--- src/rtl/irq_pending_ctrl_pkg.sv ---
// Shared constants and FSM state type for the interrupt pending controller.
package irq_pkg;

  localparam int N_SRC = 8;
  localparam int VEC_W = 3;

  typedef enum logic [0:0] {
    IDLE = 1'b0,
    REQ  = 1'b1
  } state_t;

endpackage

--- src/rtl/irq_pending_ctrl_if.sv ---
// Consumer-side interrupt handshake: request/vector out, single-cycle ack back.
interface irq_pending_ctrl_if;
  import irq_pkg::*;

  logic             int_req;
  logic [VEC_W-1:0] int_vec;
  logic             int_ack;

  // Controller side drives the request and vector.
  modport master (output int_req, output int_vec, input int_ack);
  // Consumer side (CPU/sequencer) returns the acknowledge.
  modport slave  (input int_req, input int_vec, output int_ack);

endinterface

--- src/rtl/irq_pending_ctrl_edge_sync.sv ---
// Multi-flop synchroniser per request line followed by rising-edge detection.
module irq_edge_sync #(
  parameter int WIDTH       = 8,
  parameter int SYNC_STAGES = 2
) (
  input  logic             clk,
  input  logic             rst_n,
  input  logic [WIDTH-1:0] async_in,
  output logic [WIDTH-1:0] edge_out
);

  logic [WIDTH-1:0] sync_q [SYNC_STAGES];
  logic [WIDTH-1:0] prev_q;

  // Shift the raw lines through the synchroniser chain and keep the last
  // synchronised value for edge comparison; everything clears to 0 so a line
  // held high across reset still yields one event after release.
  always_ff @(posedge clk or negedge rst_n) begin
    if (!rst_n) begin
      for (int s = 0; s < SYNC_STAGES; s++) begin
        sync_q[s] <= '0;
      end
      prev_q <= '0;
    end else begin
      sync_q[0] <= async_in;
      for (int s = 1; s < SYNC_STAGES; s++) begin
        sync_q[s] <= sync_q[s-1];
      end
      prev_q <= sync_q[SYNC_STAGES-1];
    end
  end

  assign edge_out = sync_q[SYNC_STAGES-1] & ~prev_q;

endmodule

--- src/rtl/irq_pending_ctrl.sv ---
// Interrupt front-end: edge capture into pending bits, masked feed to the
// external priority encoder, and req/ack presentation of the chosen vector.
module irq_pending_ctrl
  import irq_pkg::*;
#(
  parameter int SYNC_STAGES = 2
) (
  input  logic             clk,
  input  logic             rst_n,
  input  logic [N_SRC-1:0] irq_in,
  input  logic [N_SRC-1:0] irq_mask,
  input  logic             glb_en,
  output logic [N_SRC-1:0] enc_din,
  output logic             enc_ena,
  input  logic             enc_oe,
  input  logic [VEC_W-1:0] enc_addr,
  irq_pending_ctrl_if.master cpu,
  output logic [N_SRC-1:0] pending,
  output logic [N_SRC-1:0] ovf,
  input  logic [N_SRC-1:0] ovf_clr
);

  logic [N_SRC-1:0] edge_w;
  logic [N_SRC-1:0] clr_w;
  logic [N_SRC-1:0] pending_q;
  logic [N_SRC-1:0] ovf_q;
  logic [VEC_W-1:0] vec_q;
  state_t           state_q;

  irq_edge_sync #(
    .WIDTH       (N_SRC),
    .SYNC_STAGES (SYNC_STAGES)
  ) u_edge_sync (
    .clk      (clk),
    .rst_n    (rst_n),
    .async_in (irq_in),
    .edge_out (edge_w)
  );

  genvar gi;
  generate
    for (gi = 0; gi < N_SRC; gi++) begin : g_src
      // Only the source currently being serviced is cleared by the ack.
      assign clr_w[gi] = (state_q == REQ) && cpu.int_ack && (vec_q == VEC_W'(gi));

      // Pending bit: a new edge wins over a simultaneous clear so no event is lost.
      always_ff @(posedge clk or negedge rst_n) begin
        if (!rst_n) begin
          pending_q[gi] <= 1'b0;
        end else if (edge_w[gi]) begin
          pending_q[gi] <= 1'b1;
        end else if (clr_w[gi]) begin
          pending_q[gi] <= 1'b0;
        end
      end

      // Sticky overflow: an edge on a still-pending source; setting beats clearing.
      always_ff @(posedge clk or negedge rst_n) begin
        if (!rst_n) begin
          ovf_q[gi] <= 1'b0;
        end else if (edge_w[gi] && pending_q[gi] && !clr_w[gi]) begin
          ovf_q[gi] <= 1'b1;
        end else if (ovf_clr[gi]) begin
          ovf_q[gi] <= 1'b0;
        end
      end
    end
  endgenerate

  // Handshake FSM: capture the encoder result in IDLE, hold it frozen in REQ
  // until acknowledged; returning to IDLE guarantees a low cycle between requests.
  always_ff @(posedge clk or negedge rst_n) begin
    if (!rst_n) begin
      state_q <= IDLE;
      vec_q   <= '0;
    end else begin
      case (state_q)
        IDLE: begin
          if (enc_oe) begin
            vec_q   <= enc_addr;
            state_q <= REQ;
          end
        end
        REQ: begin
          if (cpu.int_ack) begin
            state_q <= IDLE;
          end
        end
        default: state_q <= IDLE;
      endcase
    end
  end

  assign enc_din     = pending_q & irq_mask;
  assign enc_ena     = glb_en;
  assign cpu.int_req = (state_q == REQ);
  assign cpu.int_vec = vec_q;
  assign pending     = pending_q;
  assign ovf         = ovf_q;

endmodule

--- src/flat_wrapper.sv ---
// flat-port wrapper written by rule: the top's interface ports become plain ports
module irq_pending_ctrl_flat import irq_pkg::*;
#(
  parameter int SYNC_STAGES = 2
)
  (clk, rst_n, irq_in, irq_mask, glb_en, enc_din, enc_ena, enc_oe, enc_addr, pending, ovf, ovf_clr, cpu_int_req, cpu_int_vec, cpu_int_ack);
  irq_pending_ctrl_if cpu_i ();
  input  logic clk;
  input  logic rst_n;
  input  logic [N_SRC-1:0] irq_in;
  input  logic [N_SRC-1:0] irq_mask;
  input  logic glb_en;
  output logic [N_SRC-1:0] enc_din;
  output logic enc_ena;
  input  logic enc_oe;
  input  logic [VEC_W-1:0] enc_addr;
  output logic [N_SRC-1:0] pending;
  output logic [N_SRC-1:0] ovf;
  input  logic [N_SRC-1:0] ovf_clr;
  output wire logic [$bits(cpu_i.int_req)-1:0] cpu_int_req;
  output wire logic [$bits(cpu_i.int_vec)-1:0] cpu_int_vec;
  input wire logic [$bits(cpu_i.int_ack)-1:0] cpu_int_ack;
  assign cpu_int_req = cpu_i.int_req;
  assign cpu_int_vec = cpu_i.int_vec;
  assign cpu_i.int_ack = cpu_int_ack;
  irq_pending_ctrl #(.SYNC_STAGES(SYNC_STAGES)) u_core (.clk(clk), .rst_n(rst_n), .irq_in(irq_in), .irq_mask(irq_mask), .glb_en(glb_en), .enc_din(enc_din), .enc_ena(enc_ena), .enc_oe(enc_oe), .enc_addr(enc_addr), .cpu(cpu_i), .pending(pending), .ovf(ovf), .ovf_clr(ovf_clr));
endmodule
--- config.mk ---
export PLATFORM = asap7
export DESIGN_NAME = irq_pending_ctrl_flat
export DESIGN_NICKNAME = d
export VERILOG_FILES = /design/src/rtl/irq_pending_ctrl_pkg.sv /design/src/rtl/irq_pending_ctrl_if.sv /design/src/rtl/irq_pending_ctrl_edge_sync.sv /design/src/rtl/irq_pending_ctrl.sv /design/src/flat_wrapper.sv
export SDC_FILE = /design/constraint.sdc
export NUM_CORES = 1
export LEC_CHECK = 0
export BUFFER_PORTS_ARGS = -buffer_cell BUFx2_ASAP7_75t_R
export CORE_MARGIN = 2
export CORE_UTILIZATION = 45
export CORNER = TC
export DETAILED_ROUTE_END_ITERATION = 12
export PLACE_DENSITY = 0.72
export SYNTH_ARGS = -nofsm -noshare
export SYNTH_HDL_FRONTEND = slang
export SYNTH_HIERARCHICAL = 1
export SYNTH_MINIMUM_KEEP_SIZE = 0
export SYNTH_SLANG_ARGS = --single-unit
--- constraint.sdc ---
# times in ps, capacitances in fF
create_clock -name clk -period 250 [get_ports clk]
set_input_delay 25 -clock clk [delete_from_list [all_inputs] [get_ports clk]]
set_output_delay 25 -clock clk [all_outputs]
set_load 2 [all_outputs]
==> qor.yml <==
synth.cell_area_sq_um: 24.76
synth_cell_types: 22
finalHoldViolations: 2
die_y_um: 11.42
drt_first_pass_iters: 3
cts_setup_buffers: 0
detail_route.iter0.violations: 29
num_vias: 1789
worstReg2RegEnd: "u_core/ovf[4]"
synth_common_cells: "DFFASRHQNx1, INVx1, AO21x1"
synth_top_area_frac: 0.6737
critical_path.endpoint_type: "primary output"
criticalPathCategory: "flop to primary output"
synth-async-reset-ratio: 1.000
gp_congestion: 0.5324
cts_tree: "done"
drc_errors: 0
relSlewSlack: 0.4045
synth_ff_type: "DFFASRHQNx1"
clock_skew_ps: 5.397
hp-class: "input pin to async pin"
finalWirelength_um: 499
crit_arrival_ps: 214
power_density_mw_per_mm2: 11610
root_buffer: "BUFx2"
synth.avg_cell_area_sq_um: 0.1719
port_buffers: 58
worst_pin_slew_ps: 190.6
synth_seq_cells: 44
layout_setup_ws_ps: 11.36
numCtsBuffers: 5
yosys_warnings: 34
row_count: 26
cp.required_ps: 225
clock_path_buffers: 2
die_w_um: 11.42
boundaryPins: 61
final_max_slew_viol_count: 0
grt_pass1_vias: 1669
status: "finished, violations left"
period_share: 0.9546
utilization: 0.7005
min_period_ps: 238.6
layout-drive-gt1-share: 0.4762
synthesis.instances: 144
max_freq_mhz: 4190
core_sq_um: 51.55
nets: 326
ant_nets: 0
rrSetupSlack_ps: 48
vdd.ir_drop.worst_mv: 2.711
dieArea_sq_um: 130.3
preCtsSetupSlack_ps: 55.12
cts_max_level: 2
leakagePower_nw: 23.30
overflow: 0
clkTransAtPathRegs_ps: 39
hpwl_um: 370.8
max-cap-violations: 0
r2r.worst_path.cells: 3
fin_setup_tns_ps: 0
post_drt_wl_per_cell_um: 1.442
r2r_start: "u_core/cpu.int_req"
n_antenna_cell: 0
critical_path_peak_fanout: 8
grt_pass1_wl_um: 798
start_kind: "flop"
rsz0062_at_grt: "false"
synth_top_area_cell: "DFFASRHQNx1"
synthMostInstantiatedCell: "DFFASRHQNx1"
viasPerCell: 5.171
cts_resized: 0
hold_buffers: 38
start_util: 0.4802
yosysSeqAreaShare: 0.6737
netlist_top_cells_area: "DFFASRHQNx1, INVx1, AND2x4"
area_growth_pct: 45.88
insertion_delay_ps: 54
grt_max_degree: 45
grt_use_total: 0.04700
worst_hold_slack_ps: -1.345
setup_viol: 0
violations: "negative hold slack"
cts_sinks: 44
[how the worst max path moves through the flow]
stage,to,startpoint,depth (start not counted)
finish,cpu_int_req,u_core/cpu.int_req,3
global route,cpu_int_req,u_core/cpu.int_req,3
CTS,cpu_int_req,u_core/cpu.int_req,3
floorplan,u_core/ovf[3],u_core/cpu.int_vec[2],3
detailed placement,u_core/ovf[4],u_core/cpu.int_req,3
global placement,u_core/ovf[4],u_core/cpu.int_req,3
[state kept, by name, summed over array words and instances (netlist names)]
name	count
u_core/u_edge_sync/sync_q	16
u_core/ovf	8
u_core/pending	8
u_core/u_edge_sync/prev_q	8
u_core/cpu.int_vec	3
u_core/cpu.int_req	1
[power by group]
| part | total, W | switching (W) | internal, W |
|---|---|---|---|
| sequential | 0.000207 | 0.0000141 | 0.000192 |
| combinational | 0.000109 | 0.0000556 | 0.0000538 |
| clock | 0.000104 | 0.0000624 | 0.0000411 |
[stage by stage]
step	cells	cell area [sq um]	total power, W	hold slack, ps
2_1_floorplan	186	26.59	0.0002706	3.837
3_3_place_gp	295	32.27	0.0003094	30.43
3_5_place_dp	295	32.27	0.0003106	30.50
4_1_cts	340	35.68	0.0004198	0.1367
5_1_grt	346	36.11	0.0004353	1.170
6_report	346	36.11	0.0004195	-1.345
[cell usage in the layout (no fill, tap or decap), types with 2 or more instances in the layout]
| cell type | n |
|---|---|
| NAND2x1 | 2 |
| AND2x4 | 8 |
| AND3x1 | 4 |
| INVx4 | 9 |
| INVx1 | 34 |
| OR4x1 | 3 |
| TIEHIx1 | 44 |
| OR5x1 | 4 |
| AO32x1 | 5 |
| AND2x2 | 8 |
| AO32x2 | 2 |
| BUFx2 | 108 |
| AO21x1 | 10 |
| DFFASRHQNx1 | 44 |
[worst max-delay path, stage by stage, from the launching register on]
cell,delay [ps]
DFFASRHQNx1,86
BUFx3,38
INVx1,12
BUFx2,22
[final cells by class]
cell class / instances / area (sq um)
sequential: 44 / 16.68
fill: 280 / 15.44
timing repair buffer: 103 / 7.523
multi-input combinational: 51 / 5.424
inverter: 45 / 2.406
tie: 44 / 1.925
tap: 52 / 1.516
clock buffer: 7 / 0.6415
[routing by layer]
layer,global-route usage,vias to the layer above,wire length (um),part of all wire
M1,-,694,-,-
M2,0.09617,965,191,0.38
M3,0.08255,100,223,0.45
M4,0.03194,28,55,0.11
M5,0.02206,2,29,0.058
M6,0.0004679,0,0,0
M7,0,-,0,0
[logic make-up after synthesis]
group | after synthesis | share of synthesized area
AO/OA/AOI/OAI | 20 | 0.08422
buffers and inverters | 47 | 0.1037
flip-flops | 44 | 0.6737
other | 2 | 0.003534
AND/OR/NAND/NOR | 31 | 0.1349
No activity file was read; power rests on OpenSTA's default activity.
